### src/rtl/a51_burst_decipher.sv
// rtl/a51_burst_decipher.sv - A5/1 receive-side burst decipher: key/frame load, mix, optional skip, keystream XOR
module a51_burst_decipher #(
    parameter bit          DIRECTION = 1'b1,
    parameter logic [18:0] MASK1     = 19'h72000,
    parameter logic [21:0] MASK2     = 22'h300000,
    parameter logic [22:0] MASK3     = 23'h700080
) (
    input  logic         clock,
    input  logic         reset_n,
    input  logic         start,
    input  logic [63:0]  key,
    input  logic [21:0]  frame,
    input  logic [113:0] in,
    output logic         busy,
    output logic         done,
    output logic [113:0] out
);

    typedef enum logic [2:0] {IDLE, LOAD, MIX, SKIP, GEN} state_t;

    state_t         state;
    state_t         state_next;
    logic [6:0]     count;
    logic           phase_end;
    logic [18:0]    r1, r1_next;
    logic [21:0]    r2, r2_next;
    logic [22:0]    r3, r3_next;
    logic [85:0]    load_vec;
    logic [113:0]   in_latched;
    logic           load_bit;
    logic           fb1, fb2, fb3;
    logic           maj;
    logic           en1, en2, en3;
    logic           ks;

    always_ff @(posedge clock) begin
        if (!reset_n) state <= IDLE;
        else          state <= state_next;
    end

    always_comb begin
        state_next = state;
        phase_end  = 1'b0;
        case (state)
            IDLE: if (start) state_next = LOAD;
            LOAD: begin
                phase_end = (count == 7'd85);
                if (phase_end) state_next = MIX;
            end
            MIX: begin
                phase_end = (count == 7'd99);
                if (phase_end) state_next = DIRECTION ? SKIP : GEN;
            end
            SKIP: begin
                phase_end = (count == 7'd113);
                if (phase_end) state_next = GEN;
            end
            GEN: begin
                phase_end = (count == 7'd113);
                if (phase_end) state_next = IDLE;
            end
            default: state_next = IDLE;
        endcase
    end

    // Next register contents: unconditional stepping plus key/frame injection in LOAD,
    // majority clocking everywhere else.
    always_comb begin
        fb1      = ^(r1 & MASK1);
        fb2      = ^(r2 & MASK2);
        fb3      = ^(r3 & MASK3);
        maj      = (r1[8] & r2[10]) | (r1[8] & r3[10]) | (r2[10] & r3[10]);
        load_bit = load_vec[count];
        en1      = (r1[8] == maj);
        en2      = (r2[10] == maj);
        en3      = (r3[10] == maj);
        r1_next  = r1;
        r2_next  = r2;
        r3_next  = r3;
        if (state == LOAD) begin
            r1_next = {r1[17:0], fb1 ^ load_bit};
            r2_next = {r2[20:0], fb2 ^ load_bit};
            r3_next = {r3[21:0], fb3 ^ load_bit};
        end else begin
            if (en1) r1_next = {r1[17:0], fb1};
            if (en2) r2_next = {r2[20:0], fb2};
            if (en3) r3_next = {r3[21:0], fb3};
        end
        ks = r1_next[18] ^ r2_next[21] ^ r3_next[22];
    end

    // Operands are held only while a run is in flight, so they need no reset.
    always_ff @(posedge clock) begin
        if (state == IDLE && start) begin
            load_vec   <= {frame, key};
            in_latched <= in;
        end
    end

    always_ff @(posedge clock) begin
        if (!reset_n) begin
            r1    <= '0;
            r2    <= '0;
            r3    <= '0;
            count <= '0;
            out   <= '0;
            busy  <= 1'b0;
            done  <= 1'b0;
        end else begin
            done <= 1'b0;
            if (state == IDLE) begin
                if (start) begin
                    r1    <= '0;
                    r2    <= '0;
                    r3    <= '0;
                    out   <= '0;
                    count <= '0;
                    busy  <= 1'b1;
                end
            end else begin
                r1    <= r1_next;
                r2    <= r2_next;
                r3    <= r3_next;
                count <= phase_end ? 7'd0 : count + 7'd1;
                if (state == GEN) begin
                    out[count] <= in_latched[count] ^ ks;
                    if (phase_end) begin
                        done <= 1'b1;
                        busy <= 1'b0;
                    end
                end
            end
        end
    end

endmodule

### config.mk
export PLATFORM = ihp-sg13g2
export DESIGN_NAME = a51_burst_decipher
export DESIGN_NICKNAME = d
export VERILOG_FILES = /design/src/rtl/a51_burst_decipher.sv
export SDC_FILE = /design/constraint.sdc
export NUM_CORES = 1
export LEC_CHECK = 0
export ABC_CLOCK_PERIOD_IN_PS = 1870
export BUFFER_PORTS_ARGS = -buffer_cell sg13g2_buf_1
export CORE_MARGIN = 24
export CORE_UTILIZATION = 51
export CTS_CLUSTER_DIAMETER = 30
export DETAILED_ROUTE_END_ITERATION = 16
export PLACE_DENSITY = 0.78
export SLEW_MARGIN = 20
export SYNTH_ARGS = -nofsm -noshare
export SYNTH_HDL_FRONTEND = slang
export SYNTH_SLANG_ARGS = --single-unit
export TNS_END_PERCENT = 30
### constraint.sdc
create_clock -name clock -period 1.87 [get_ports clock]
set_input_delay 0.187 -clock clock [delete_from_list [all_inputs] [get_ports clock]]
set_output_delay 0.187 -clock clock [all_outputs]
set_load 0.01 [all_outputs]
==> impl_metrics.prom, run 1 <==
# TYPE chip_impl_metric gauge
chip_impl_info{name="run_status",value="finished with violations"} 1
chip_impl_info{name="failed_checks",value="max-fanout violations, negative setup slack"} 1
chip_impl_metric{name="placement.io_buffers",unit=""} 318
chip_impl_metric{name="drc",unit=""} 0
chip_impl_info{name="timing.critical_path.max_delay_family",value="buffers and inverters"} 1
chip_impl_metric{name="nets",unit=""} 3018
chip_impl_metric{name="max_cap_viol_count",unit=""} 0
chip_impl_metric{name="timing.fmax",unit="GHz"} 0.454
chip_impl_info{name="postSynth.topFlopCell",value="sg13g2_dfrbpq_1"} 1
chip_impl_metric{name="synth_sequential_area_ratio",unit="%"} 57.5
chip_impl_metric{name="insertion_delay",unit="ns"} 0.42
chip_impl_metric{name="cts_buffers",unit=""} 116
chip_impl_metric{name="avgViaCountPerCell",unit=""} 6.46
chip_impl_metric{name="floorplan.initialDensity",unit="%"} 52.3
chip_impl_metric{name="clkPwrFrac",unit="%"} 50.6
chip_impl_metric{name="post_layout_nonfiller_instances",unit=""} 2897
chip_impl_metric{name="number_of_global_route_vias_before_repair",unit=""} 18171
chip_impl_info{name="path_cells",value="buf_1 > buf_1 > inv_1 > buf_4 > a22oi_1 > o21ai_1 > o21ai_1 > nand3_1 > a221oi_1 > buf_2 > mux2_2 > nor4_2 > buf_8 > a21oi_2"} 1
chip_impl_metric{name="finish.utilization",unit="%"} 79.3
chip_impl_metric{name="nWellTaps",unit=""} 0
chip_impl_info{name="synth.largest_area_cell",value="sg13g2_dfrbpq_1"} 1
chip_impl_metric{name="wire_per_inst",unit="µm"} 38.5
chip_impl_metric{name="vdd_ir_drop_max",unit="mV"} 9.06
chip_impl_metric{name="fanout_violations",unit=""} 1
chip_impl_metric{name="netlist.area_leader.share",unit="%"} 57.5
chip_impl_metric{name="worst_clock_skew",unit="ns"} 0.0153
chip_impl_metric{name="floorplan.die.height",unit="µm"} 303
chip_impl_info{name="post_synth_most_frequent_cells",value="sg13g2_dfrbpq_1, sg13g2_mux2_1, sg13g2_nand2_1, sg13g2_nand3_1, sg13g2_a21oi_1"} 1
chip_impl_metric{name="detailroute.wirelength.metal3",unit="µm"} 42500
chip_impl_info{name="tritoncts",value="built"} 1
chip_impl_metric{name="grt_pass1_wl",unit="µm"} 154000
chip_impl_metric{name="clock_sink_count",unit=""} 390
chip_impl_metric{name="critical_path_required",unit="ns"} 2.15
chip_impl_metric{name="p_sw_share",unit="%"} 18.6
chip_impl_metric{name="timing.critical_path.arrival",unit="ns"} 2.49
chip_impl_metric{name="post_route_cells_drive_above_1_share",unit="%"} 11.9
chip_impl_metric{name="clock_edge_transition_at_the_registers_on_the_reported_setup_and_hold_paths",unit="ns"} 0.02
chip_impl_metric{name="worstMarginPinSlew",unit="ns"} 0.552
chip_impl_metric{name="post-route-worst-setup-slack",unit="ns"} -0.331
chip_impl_metric{name="clk_path_buf_depth",unit=""} 3
chip_impl_metric{name="final.period_utilization",unit="%"} 118
chip_impl_info{name="worst_hold_path_type",value="input pin to flip-flop"} 1
chip_impl_metric{name="fp-row-count",unit=""} 66
chip_impl_info{name="grt_setup_unrepaired",value="yes"} 1
chip_impl_metric{name="worstPathMaxFanout",unit=""} 8
chip_impl_metric{name="final_slew_viol_count",unit=""} 0
chip_impl_metric{name="fillerInstances",unit=""} 1975
chip_impl_metric{name="htreeDepth",unit=""} 4
chip_impl_metric{name="ys_ff_latch",unit=""} 390
chip_impl_metric{name="timing_hold_violations_final",unit=""} 0
chip_impl_metric{name="antenna_violations_before_repair",unit=""} 0
chip_impl_info{name="critical_path_class",value="flip-flop to flip-flop"} 1
chip_impl_metric{name="antenna_violating_nets_post_route",unit=""} 0
chip_impl_info{name="ys_top_cells_by_area",value="sg13g2_dfrbpq_1, sg13g2_mux2_1, sg13g2_nand3_1"} 1
chip_impl_metric{name="yosys_warnings",unit=""} 1
chip_impl_metric{name="metal2Wirelength",unit="µm"} 54200
chip_impl_metric{name="first_iter_violations",unit=""} 1869
chip_impl_metric{name="drt_pass1_iterations",unit=""} 5
chip_impl_info{name="slowest_stage",value="sg13g2_dfrbpq_2"} 1
chip_impl_metric{name="hold-worst-slack",unit="ns"} 0.110
chip_impl_info{name="end_kind",value="flip-flop"} 1
chip_impl_info{name="yosysMostFrequentCell",value="sg13g2_dfrbpq_1"} 1
chip_impl_metric{name="gp_routability_congestion",unit=""} 0.617
chip_impl_metric{name="fin_crit",unit="ns"} 2.20
chip_impl_info{name="clock-root-buffer",value="sg13g2_buf_8"} 1
chip_impl_metric{name="grt_start_max_net_pins",unit=""} 17
chip_impl_metric{name="area_growth_syn_to_layout",unit="%"} 51.6
chip_impl_metric{name="max_slew_margin",unit="%"} 78.0
chip_impl_metric{name="grt_total_ovfl",unit=""} 0
chip_impl_metric{name="sequentialPowerShare",unit="%"} 42.2
chip_impl_metric{name="fp.dieW",unit="µm"} 303
chip_impl_metric{name="detailroute.via_count",unit=""} 18725
chip_impl_metric{name="ys_types",unit=""} 39
chip_impl_metric{name="syn-instance-count",unit=""} 1630
chip_impl_info{name="crit_path_start_kind",value="flip-flop"} 1
chip_impl_metric{name="die_area",unit="µm²"} 92000
chip_impl_metric{name="worst_path_largest_cell_delay",unit="ns"} 0.23
chip_impl_metric{name="internal_power",unit="mW"} 23.9
chip_impl_metric{name="net-switching-power",unit="mW"} 5.44
chip_impl_metric{name="post_synth_design_cell_area",unit="µm²"} 33200
chip_impl_metric{name="synth.avg_cell_area",unit="µm²"} 20.4
chip_impl_metric{name="postRouteWirelength",unit="µm"} 111000
chip_impl_metric{name="setup_violations",unit=""} 122
chip_impl_metric{name="grt_use_total",unit="%"} 14.8
chip_impl_metric{name="power.density",unit="nW/µm²"} 582
chip_impl_metric{name="post-place-cells",unit=""} 2466
chip_impl_metric{name="fp.coreArea",unit="µm²"} 63600
chip_impl_metric{name="leakagePower",unit="nW"} 1390
chip_impl_metric{name="wl_metal4",unit="µm"} 14500
chip_impl_metric{name="ports_placed_on_the_boundary",unit=""} 319
chip_impl_metric{name="antenna-diode-count",unit=""} 0
chip_impl_metric{name="combinationalPowerShare",unit="%"} 7.1
chip_impl_metric{name="dpl.hpwl",unit="µm"} 62700
chip_impl_metric{name="critical_path.n_buffers_inverters",unit=""} 6
[worst register-to-register path, stage delays in order (launching register included)]
cell,delay (ns)
sg13g2_dfrbpq_2,0.23
sg13g2_buf_1,0.11
sg13g2_buf_1,0.09
sg13g2_inv_1,0.10
sg13g2_buf_4,0.13
sg13g2_a22oi_1,0.17
sg13g2_o21ai_1,0.12
sg13g2_o21ai_1,0.13
sg13g2_nand3_1,0.13
sg13g2_a221oi_1,0.13
sg13g2_buf_2,0.15
sg13g2_mux2_2,0.23
sg13g2_nor4_2,0.17
sg13g2_buf_8,0.14
sg13g2_a21oi_2,0.06
[cell type report]
type	count	area, µm²	share of cell area [%]
clock buffer	147	6250	12.4
multi-input combinational	1084	12800	25.4
sequential	390	19100	37.9
tie	390	2830	5.62
timing repair buffer	818	8930	17.7
clock inverter	53	356	0.706
inverter	15	98.0	0.194
[power by group through the flow]
stage | clock network (mW) | logic [mW] | registers [mW]
2_1_floorplan | 0 | 1.02 | 12.2
3_3_place_gp | 0 | 1.41 | 12.3
3_5_place_dp | 0 | 1.45 | 12.4
4_1_cts | 14.5 | 1.80 | 12.3
5_1_grt | 15.2 | 2.18 | 12.4
6_report | 14.8 | 2.09 | 12.4
[flip-flops by register name, indices dropped and copies added (netlist names), 3 cells and up]
signal and count:
state 3, r3 23, count 7, r2 22
out 114, in_latched 114, r1 19, load_vec 86
[cell usage in the layout, fill, tap and decap left out, types with 4 or more instances in the layout]
cell,instances
sg13g2_nor2_1,51
sg13g2_mux4_1,15
sg13g2_tiehi,390
sg13g2_a21o_1,10
sg13g2_a21oi_2,37
sg13g2_nand2_1,178
sg13g2_dlygate4sd3_1,200
sg13g2_nor4_2,6
sg13g2_nor2b_1,15
sg13g2_or3_1,5
sg13g2_buf_16,142
sg13g2_nor3_1,10
sg13g2_buf_2,38
sg13g2_dfrbpq_1,387
sg13g2_buf_1,526
sg13g2_inv_1,32
sg13g2_nor2_2,6
sg13g2_nor2b_2,7
sg13g2_o21ai_1,115
sg13g2_buf_8,50
sg13g2_inv_4,5
sg13g2_xnor2_1,6
sg13g2_or2_1,6
sg13g2_nand3b_1,6
sg13g2_buf_4,9
sg13g2_a22oi_1,63
sg13g2_nand3_1,162
sg13g2_and2_1,13
sg13g2_a21oi_1,85
sg13g2_a221oi_1,16
sg13g2_mux2_1,247
sg13g2_nand2b_1,5
sg13g2_inv_2,31
sg13g2_nor3_2,4
[stage by stage]
stage               setup WS, ns  instance area (µm²)  setup TNS (ns)  total power [mW]
floorplan                 0.0191                36100               0              13.2
global placement          -0.205                39500          -17.46              13.7
CTS                      -0.0683                49900           -2.70              28.6
detailed placement        -0.223                39500          -17.24              13.8
finish                    -0.331                50400          -29.89              29.3
global route              -0.417                50400          -39.06              29.8
[timing repair]
| item | CTS | global route |
|---|---|---|
| gates resized for setup | 57 | 44 |
| setup endpoints to repair | 117 | 131 |
| setup buffers | 12 | 19 |
| hold endpoints to repair | 199 | 1 |
| pin swaps | 62 | 77 |
| hold buffers | 199 | 1 |
[worst paths after layout]
check | start | to | slack, ns | cells past startpoint
hold / removal | reset_n | r2[0] | 0.11 | 5
hold reg to reg | out[28] | out[28] | 0.28 | 2
setup / recovery | count[0] | out[75] | -0.33 | 14
setup reg to reg | count[0] | out[75] | -0.33 | 14
[per-layer routing]
layer   up-vias  track usage (%)  share of wire [%]
Metal1     8220                -                  -
Metal2     8985             37.6                 49
Metal3     1449             20.4                 38
Metal4       71             3.26                 13
Metal5        -                0               0.23
[cells by family (layout without fill, tap and decap cells)]
family / after synthesis / in the layout / share of synthesized area [%]
simple gates: 485 / 485 / 12.5
flops: 390 / 390 / 57.5
compound gates: 326 / 326 / 9.61
mux: 264 / 264 / 15.3
buf+inv: 155 / 1033 / 4.71
xor+xnor: 9 / 9 / 0.393
other cells: 1 / 390 / 0.0218
Power figures use the tool's default switching activity.
==> inputs of run 2 (changes only) <==
--- a/config.mk
+++ b/config.mk
@@ -7,11 +7,13 @@
 export LEC_CHECK = 0
 export ABC_CLOCK_PERIOD_IN_PS = 1870
 export BUFFER_PORTS_ARGS = -buffer_cell sg13g2_buf_1
-export CORE_MARGIN = 24
-export CORE_UTILIZATION = 51
+export CELL_PAD_IN_SITES_DETAIL_PLACEMENT = 0
+export CELL_PAD_IN_SITES_GLOBAL_PLACEMENT = 1
+export CORE_MARGIN = 17
+export CORE_UTILIZATION = 42
 export CTS_CLUSTER_DIAMETER = 30
 export DETAILED_ROUTE_END_ITERATION = 16
-export PLACE_DENSITY = 0.78
+export PLACE_DENSITY_LB_ADDON = 0.1
 export SLEW_MARGIN = 20
 export SYNTH_ARGS = -nofsm -noshare
 export SYNTH_HDL_FRONTEND = slang
==> run 2 against run 1 <==
Net effect: the flow still finishes with violations (max-fanout violations, negative setup slack); hold slack lost 0.079 ns; clock power grew 28%; design area increased by 2.3%; largest cell class unchanged; sequential cell count unchanged; largest power group unchanged; critical path depth is the same; cell count grew 0.28%.
==> impl_metrics.prom, run 2 (same netlist as run 1, synthesis figures left out) <==
# TYPE chip_impl_metric gauge
chip_impl_info{name="run_status",value="finished with violations"} 1
chip_impl_info{name="failed_checks",value="max-fanout violations, negative setup slack"} 1
chip_impl_metric{name="power.density",unit="nW/µm²"} 639
chip_impl_metric{name="final.period_utilization",unit="%"} 108
chip_impl_metric{name="antenna_violating_nets_post_route",unit=""} 0
chip_impl_metric{name="fp-row-count",unit=""} 73
chip_impl_metric{name="setup-tns-final",unit="ns"} -10.94
chip_impl_info{name="grt_setup_unrepaired",value="yes"} 1
chip_impl_metric{name="placement.io_buffers",unit=""} 318
chip_impl_metric{name="ports_placed_on_the_boundary",unit=""} 319
chip_impl_metric{name="finish.utilization",unit="%"} 66.5
chip_impl_metric{name="cts_buffers",unit=""} 166
chip_impl_metric{name="drc",unit=""} 0
chip_impl_metric{name="p_sw_share",unit="%"} 16.6
chip_impl_metric{name="metal3_demand_to_capacity_share_in_global_routing",unit="%"} 17.5
chip_impl_metric{name="final_slew_viol_count",unit=""} 0
chip_impl_metric{name="floorplan.die.height",unit="µm"} 315
chip_impl_metric{name="worstMarginPinSlew",unit="ns"} 0.467
chip_impl_metric{name="grt_total_ovfl",unit=""} 0
chip_impl_info{name="globalRoute.busiestLayer",value="Metal2"} 1
chip_impl_info{name="largest_registers",value="in_latched x114, out x114, load_vec x86"} 1
chip_impl_info{name="clock-root-buffer",value="sg13g2_buf_16"} 1
chip_impl_metric{name="critical_path_required",unit="ns"} 2.11
chip_impl_metric{name="clock_edge_transition_at_the_registers_on_the_reported_setup_and_hold_paths",unit="ns"} 0.02
chip_impl_metric{name="fp.coreArea",unit="µm²"} 77500
chip_impl_metric{name="avgViaCountPerCell",unit=""} 5.43
chip_impl_metric{name="grt_util_metal4",unit="%"} 0.197
chip_impl_metric{name="timing_hold_violations_final",unit=""} 0
chip_impl_metric{name="setup_violations",unit=""} 116
chip_impl_info{name="end_kind",value="flip-flop"} 1
chip_impl_metric{name="dp_worst_setup_slack",unit="ns"} -0.338
chip_impl_info{name="layout_common_cells",value="sg13g2_buf_1, sg13g2_tiehi, sg13g2_dfrbpq_1, sg13g2_mux2_1, sg13g2_buf_16"} 1
chip_impl_metric{name="area_growth_syn_to_layout",unit="%"} 55.1
chip_impl_metric{name="antenna_violations_before_repair",unit=""} 0
chip_impl_metric{name="number_of_global_route_vias_before_repair",unit=""} 16457
chip_impl_metric{name="combinationalPowerShare",unit="%"} 5.4
chip_impl_metric{name="leakagePower",unit="nW"} 2130
chip_impl_info{name="crit_path_start_kind",value="flip-flop"} 1
chip_impl_metric{name="worstPathMaxFanout",unit=""} 7
chip_impl_metric{name="insertion_delay",unit="ns"} 0.38
chip_impl_metric{name="sequentialPowerShare",unit="%"} 37.3
chip_impl_metric{name="max_slew_margin",unit="%"} 81.4
chip_impl_metric{name="clkPwrFrac",unit="%"} 57.3
chip_impl_metric{name="first_iter_violations",unit=""} 748
chip_impl_metric{name="dpl.hpwl",unit="µm"} 61900
chip_impl_metric{name="clock_sink_count",unit=""} 390
chip_impl_metric{name="drt_pass1_iterations",unit=""} 5
chip_impl_metric{name="internal_power",unit="mW"} 27.5
chip_impl_metric{name="grt_pass1_wl",unit="µm"} 124000
chip_impl_metric{name="detailroute.via_count",unit=""} 15770
chip_impl_metric{name="fanout_violations",unit=""} 1
chip_impl_info{name="worst_hold_path_type",value="input pin to flip-flop"} 1
chip_impl_metric{name="timing.fmax",unit="GHz"} 0.497
chip_impl_metric{name="clk_path_buf_depth",unit=""} 4
chip_impl_metric{name="grt.metal2_usage",unit="%"} 26.3
chip_impl_metric{name="worst_clock_skew",unit="ns"} 0.00708
chip_impl_metric{name="die_area",unit="µm²"} 99400
chip_impl_metric{name="antenna-diode-count",unit=""} 0
chip_impl_metric{name="gp_routability_congestion",unit=""} 0.558
chip_impl_metric{name="post_route_cells_drive_above_1_share",unit="%"} 11.8
chip_impl_metric{name="nWellTaps",unit=""} 0
chip_impl_metric{name="max_cap_viol_count",unit=""} 0
chip_impl_metric{name="nets",unit=""} 3034
chip_impl_metric{name="vdd_ir_drop_max",unit="mV"} 15.8
chip_impl_metric{name="postRouteWirelength",unit="µm"} 82900
chip_impl_info{name="critical_path_class",value="flip-flop to flip-flop"} 1
chip_impl_metric{name="grt_use_total",unit="%"} 10.8
chip_impl_metric{name="net-switching-power",unit="mW"} 5.46
chip_impl_metric{name="floorplan.initialDensity",unit="%"} 42.9
chip_impl_metric{name="design_power_total",unit="mW"} 32.9
chip_impl_metric{name="fp.dieW",unit="µm"} 315
chip_impl_metric{name="wire_per_inst",unit="µm"} 28.5
chip_impl_metric{name="fin_crit",unit="ns"} 2.01
chip_impl_info{name="tritoncts",value="built"} 1
chip_impl_info{name="final_common_cell",value="sg13g2_buf_1"} 1
chip_impl_metric{name="grt_start_max_net_pins",unit=""} 17
chip_impl_metric{name="post-route-worst-setup-slack",unit="ns"} -0.143
chip_impl_metric{name="timing.critical_path.arrival",unit="ns"} 2.26
chip_impl_metric{name="htreeDepth",unit=""} 5
run 2: cell count changes in the layout (fill, tap and decap cells not counted), sizes merged:
cell,delta
buf,+29
dlygate4sd3,-20
inv,-1
run 2: final timing paths:
| kind | from | slack, ns | to | cells past startpoint |
|---|---|---|---|---|
| worst max-delay path | count[1] | -0.14 | out[81] | 14 |
| worst min-delay path | in[0] | 0.03 | in_latched[0] | 2 |
| worst max register to register | count[1] | -0.14 | out[81] | 14 |
| worst min register to register | out[101] | 0.28 | out[101] | 2 |
run 2: worst max-delay path, cell delays in order (launching register included):
cell and delay (ns):
sg13g2_dfrbpq_2 0.21, sg13g2_buf_4 0.13, sg13g2_buf_8 0.09, sg13g2_buf_4 0.11
sg13g2_mux2_1 0.11, sg13g2_a22oi_1 0.09, sg13g2_o21ai_1 0.15, sg13g2_nor3_2 0.06
sg13g2_nor4_2 0.20, sg13g2_a221oi_1 0.15, sg13g2_mux2_2 0.21, sg13g2_buf_1 0.09
sg13g2_nor3_2 0.11, sg13g2_buf_8 0.12, sg13g2_a21oi_1 0.06
run 2: power by group through the flow:
stage	Combinational [mW]	Clock, mW	Sequential, mW
floorplan	1.02	0	12.2
global placement	1.47	0	12.3
detailed placement	1.49	0	12.3
CTS	1.73	18.9	12.3
global route	1.92	19.4	12.3
finish	1.77	18.9	12.3
run 2: per-layer routing:
| metal | vias up | wire length (µm) |
|---|---|---|
| Metal3 | 285 | 37300 |
| Metal1 | 8240 | - |
| Metal2 | 7243 | 43800 |
| Metal5 | - | 5 |
| Metal4 | 2 | 1850 |
run 2: cell type report:
| type | instances | area [µm²] |
|---|---|---|
| sequential | 390 | 19100 |
| fill | 3489 | 25900 |
| tie | 390 | 2830 |
| timing repair buffer | 784 | 8130 |
| multi-input combinational | 1084 | 12700 |
| clock inverter | 52 | 328 |
| clock buffer | 190 | 8380 |
| inverter | 15 | 94.3 |
run 2: repair_timing:
action,4_1_cts,5_1_grt
cloned,0,0
hold endpoints to repair,178,2
setup buffers,2,18
pin swaps,9,10
endpoints found under the setup margin,118,121
resized for setup,24,22
hold buffers,178,2
run 2: metrics by stage:
stage | std cells | hold WS, ns | cell area [µm²]
2_1_floorplan | 2019 | 0.264 | 36100
3_3_place_gp | 2462 | 0.275 | 39500
3_5_place_dp | 2463 | 0.281 | 39500
4_1_cts | 2885 | 0.000543 | 51200
5_1_grt | 2905 | 0.00160 | 51500
6_report | 2905 | 0.0308 | 51500
==> inputs of run 3 (changes only) <==
--- a/config.mk
+++ b/config.mk
@@ -7,10 +7,10 @@
 export LEC_CHECK = 0
 export ABC_CLOCK_PERIOD_IN_PS = 1870
 export BUFFER_PORTS_ARGS = -buffer_cell sg13g2_buf_1
-export CELL_PAD_IN_SITES_DETAIL_PLACEMENT = 0
-export CELL_PAD_IN_SITES_GLOBAL_PLACEMENT = 1
+export CELL_PAD_IN_SITES_DETAIL_PLACEMENT = 1
+export CELL_PAD_IN_SITES_GLOBAL_PLACEMENT = 2
 export CORE_MARGIN = 17
-export CORE_UTILIZATION = 42
+export CORE_UTILIZATION = 36
 export CTS_CLUSTER_DIAMETER = 30
 export DETAILED_ROUTE_END_ITERATION = 16
 export PLACE_DENSITY_LB_ADDON = 0.1
==> run 3 against run 2 <==
Net effect: the flow still finishes with violations (max-fanout violations, negative setup slack); largest power group unchanged; sequential cell count unchanged; global-route usage down 0.13 points; core utilization down 9.1 points; worst setup slack worse by 0.036 ns; critical path depth up 1; hold slack better by 0.0057 ns; critical path type unchanged; first-iteration DRC count down 7.2%; cell count up 0.93%; sequential power about the same; via count up 0.84%; largest cell class unchanged.
==> impl_metrics.prom, run 3 (same netlist as run 1, synthesis figures left out) <==
# TYPE chip_impl_metric gauge
chip_impl_info{name="run_status",value="finished with violations"} 1
chip_impl_info{name="failed_checks",value="max-fanout violations, negative setup slack"} 1
chip_impl_info{name="critical_path_class",value="flip-flop to flip-flop"} 1
chip_impl_metric{name="nets",unit=""} 3066
chip_impl_metric{name="total_area_of_multi_input_combinational_cells",unit="µm²"} 12700
chip_impl_metric{name="antenna_violating_nets_post_route",unit=""} 0
chip_impl_metric{name="antenna-diode-count",unit=""} 0
chip_impl_metric{name="fanout_violations",unit=""} 1
chip_impl_metric{name="grt_start_max_net_pins",unit=""} 17
chip_impl_metric{name="ports_placed_on_the_boundary",unit=""} 319
chip_impl_metric{name="insertion_delay",unit="ns"} 0.40
chip_impl_metric{name="floorplan.die.height",unit="µm"} 338
chip_impl_metric{name="first_iter_violations",unit=""} 694
chip_impl_metric{name="worst_path_largest_cell_delay",unit="ns"} 0.23
chip_impl_metric{name="gp_routability_congestion",unit=""} 0.557
chip_impl_metric{name="clock_edge_transition_at_the_registers_on_the_reported_setup_and_hold_paths",unit="ns"} 0.02
chip_impl_metric{name="vdd_ir_drop_max",unit="mV"} 10.2
chip_impl_metric{name="finish.utilization",unit="%"} 57.4
chip_impl_metric{name="avgViaCountPerCell",unit=""} 5.42
chip_impl_metric{name="clock_sink_count",unit=""} 390
chip_impl_metric{name="setup_violations",unit=""} 117
chip_impl_info{name="grt_setup_unrepaired",value="yes"} 1
chip_impl_metric{name="die_area",unit="µm²"} 114000
chip_impl_info{name="largest_registers",value="in_latched x114, out x114, load_vec x86"} 1
chip_impl_metric{name="final_slew_viol_count",unit=""} 0
chip_impl_metric{name="postRouteWirelength",unit="µm"} 93400
chip_impl_metric{name="setup-tns-final",unit="ns"} -13.32
chip_impl_metric{name="metal2Wirelength",unit="µm"} 51500
chip_impl_metric{name="grt_pass1_wl",unit="µm"} 138000
chip_impl_metric{name="fin_crit",unit="ns"} 2.05
chip_impl_metric{name="floorplan.initialDensity",unit="%"} 36.7
chip_impl_metric{name="drc",unit=""} 0
chip_impl_metric{name="dp_worst_setup_slack",unit="ns"} -0.269
chip_impl_metric{name="critical_path.n_buffers_inverters",unit=""} 6
chip_impl_metric{name="setup.reg_to_reg.worst_slack",unit="ns"} -0.18
chip_impl_metric{name="area.sequential",unit="µm²"} 19100
chip_impl_info{name="end_kind",value="flip-flop"} 1
chip_impl_metric{name="postLayoutCellArea",unit="µm²"} 52000
chip_impl_info{name="regToRegStartpoint",value="count[1]"} 1
chip_impl_metric{name="timing.critical_path.arrival",unit="ns"} 2.31
chip_impl_metric{name="wire_per_inst",unit="µm"} 31.9
chip_impl_info{name="holdPathEnd",value="load_vec[85]"} 1
chip_impl_info{name="worst_hold_path_type",value="input pin to flip-flop"} 1
chip_impl_metric{name="power.density",unit="nW/µm²"} 634
chip_impl_metric{name="whs_path_depth",unit=""} 2
chip_impl_metric{name="fillerInstances",unit=""} 5588
chip_impl_metric{name="fp.dieW",unit="µm"} 338
chip_impl_metric{name="wl_metal4",unit="µm"} 1130
chip_impl_metric{name="final.period_utilization",unit="%"} 110
chip_impl_metric{name="max_slew_margin",unit="%"} 81.0
chip_impl_metric{name="leakagePower",unit="nW"} 2610
chip_impl_metric{name="dpl.hpwl",unit="µm"} 68900
chip_impl_metric{name="fp-row-count",unit=""} 79
chip_impl_metric{name="grt_use_total",unit="%"} 10.6
chip_impl_metric{name="htreeDepth",unit=""} 5
chip_impl_info{name="crit_path_start_kind",value="flip-flop"} 1
chip_impl_metric{name="nWellTaps",unit=""} 0
chip_impl_metric{name="critical_path_required",unit="ns"} 2.13
chip_impl_metric{name="cts_buffers",unit=""} 170
chip_impl_info{name="tritoncts",value="built"} 1
chip_impl_metric{name="fp.coreArea",unit="µm²"} 90600
chip_impl_metric{name="postPlaceCellArea",unit="µm²"} 39600
chip_impl_info{name="timing.critical_path.max_delay_family",value="buffers and inverters"} 1
chip_impl_metric{name="timing.fmax",unit="GHz"} 0.488
chip_impl_info{name="layout_common_cells",value="sg13g2_buf_1, sg13g2_tiehi, sg13g2_dfrbpq_1, sg13g2_mux2_1, sg13g2_buf_16"} 1
chip_impl_metric{name="placement.io_buffers",unit=""} 318
chip_impl_metric{name="post-route-worst-setup-slack",unit="ns"} -0.179
chip_impl_metric{name="max_cap_viol_count",unit=""} 0
chip_impl_info{name="slowest_stage",value="sg13g2_mux2_2"} 1
chip_impl_info{name="terminus_of_the_critical_flop_to_flop_path",value="out[71]"} 1
chip_impl_metric{name="grt_total_ovfl",unit=""} 0
chip_impl_metric{name="worst-r2r-cell-count",unit=""} 15
chip_impl_metric{name="number_of_global_route_vias_before_repair",unit=""} 17729
chip_impl_metric{name="clk_path_buf_depth",unit=""} 4
chip_impl_metric{name="worst_clock_skew",unit="ns"} 0.0179
chip_impl_metric{name="timing_hold_violations_final",unit=""} 0
chip_impl_info{name="clock-root-buffer",value="sg13g2_buf_16"} 1
chip_impl_info{name="path_cells",value="buf_2 > buf_8 > buf_4 > nor2b_2 > buf_1 > a22oi_1 > o21ai_1 > or2_1 > a21o_1 > a221oi_1 > buf_2 > mux2_2 > nor4_2 > buf_8 > a21oi_1"} 1
chip_impl_info{name="final_common_cell",value="sg13g2_buf_1"} 1
chip_impl_metric{name="worstPathMaxFanout",unit=""} 8
chip_impl_metric{name="detailroute.wirelength.metal3",unit="µm"} 40800
chip_impl_metric{name="post_route_cells_drive_above_1_share",unit="%"} 12.0
chip_impl_metric{name="worstMarginPinSlew",unit="ns"} 0.478
chip_impl_metric{name="antenna_violations_before_repair",unit=""} 0
chip_impl_metric{name="drt_pass1_iterations",unit=""} 5
chip_impl_info{name="min-delay-start",value="frame[21]"} 1
chip_impl_metric{name="detailroute.via_count",unit=""} 15903
chip_impl_metric{name="area_growth_syn_to_layout",unit="%"} 56.4
run 3: layout make-up:
cell class,count,share of cell area [%]
clock buffers,186,15.9
multi-input cells,1084,24.4
clock inverters,55,0.632
flip-flops and latches,390,36.8
repair buffers,812,16.7
inverters,15,0.185
tie cells,390,5.44
run 3: worst max path at each step:
stage / to / from / depth (start not counted) / slack [ns]
6_report: out[71] / count[1] / 15 / -0.18
3_3_place_gp: r3[0] / count[2] / 13 / -0.26
2_1_floorplan: out[72] / count[1] / 12 / 0.02
5_1_grt: out[70] / count[1] / 15 / -0.28
4_1_cts: out[67] / count[1] / 12 / -0.14
3_5_place_dp: r2[0] / count[2] / 14 / -0.27
run 3: worst reg2reg max path, delay by kind of cell, from the launching register on:
kind / cells / stage delay [ns]
buf+inv: 6 / 0.62
compound gates: 5 / 0.53
simple gates: 3 / 0.33
mux: 1 / 0.23
flops: 1 / 0.22
run 3: timing repair:
action	4_1_cts	5_1_grt
resized for setup	45	26
hold buffers	187	0
setup buffers	14	7
setup endpoints to repair	119	122
endpoints found under the hold margin	187	0
pin swaps	22	30
run 3: stage by stage:
step | total power, mW | hold WS (ns) | cells
after floorplan | 13.2 | 0.264 | 2019
after global placement | 13.8 | 0.276 | 2484
after detailed placement | 13.9 | 0.280 | 2484
after CTS | 33.0 | 0.00116 | 2926
after global routing | 33.7 | 0.0193 | 2932
final | 33.0 | 0.0366 | 2932
run 3: where the power goes:
part	switching, mW	internal [mW]
clock network	4.53	14.2
registers	0.273	12.0
logic	0.797	1.09
run 3: per-layer routing:
layer	GRT usage (%)	part of all wire, %
Metal3	16.8	44
Metal5	0	0.0064
Metal2	26.7	55
Metal4	0.0556	1.2
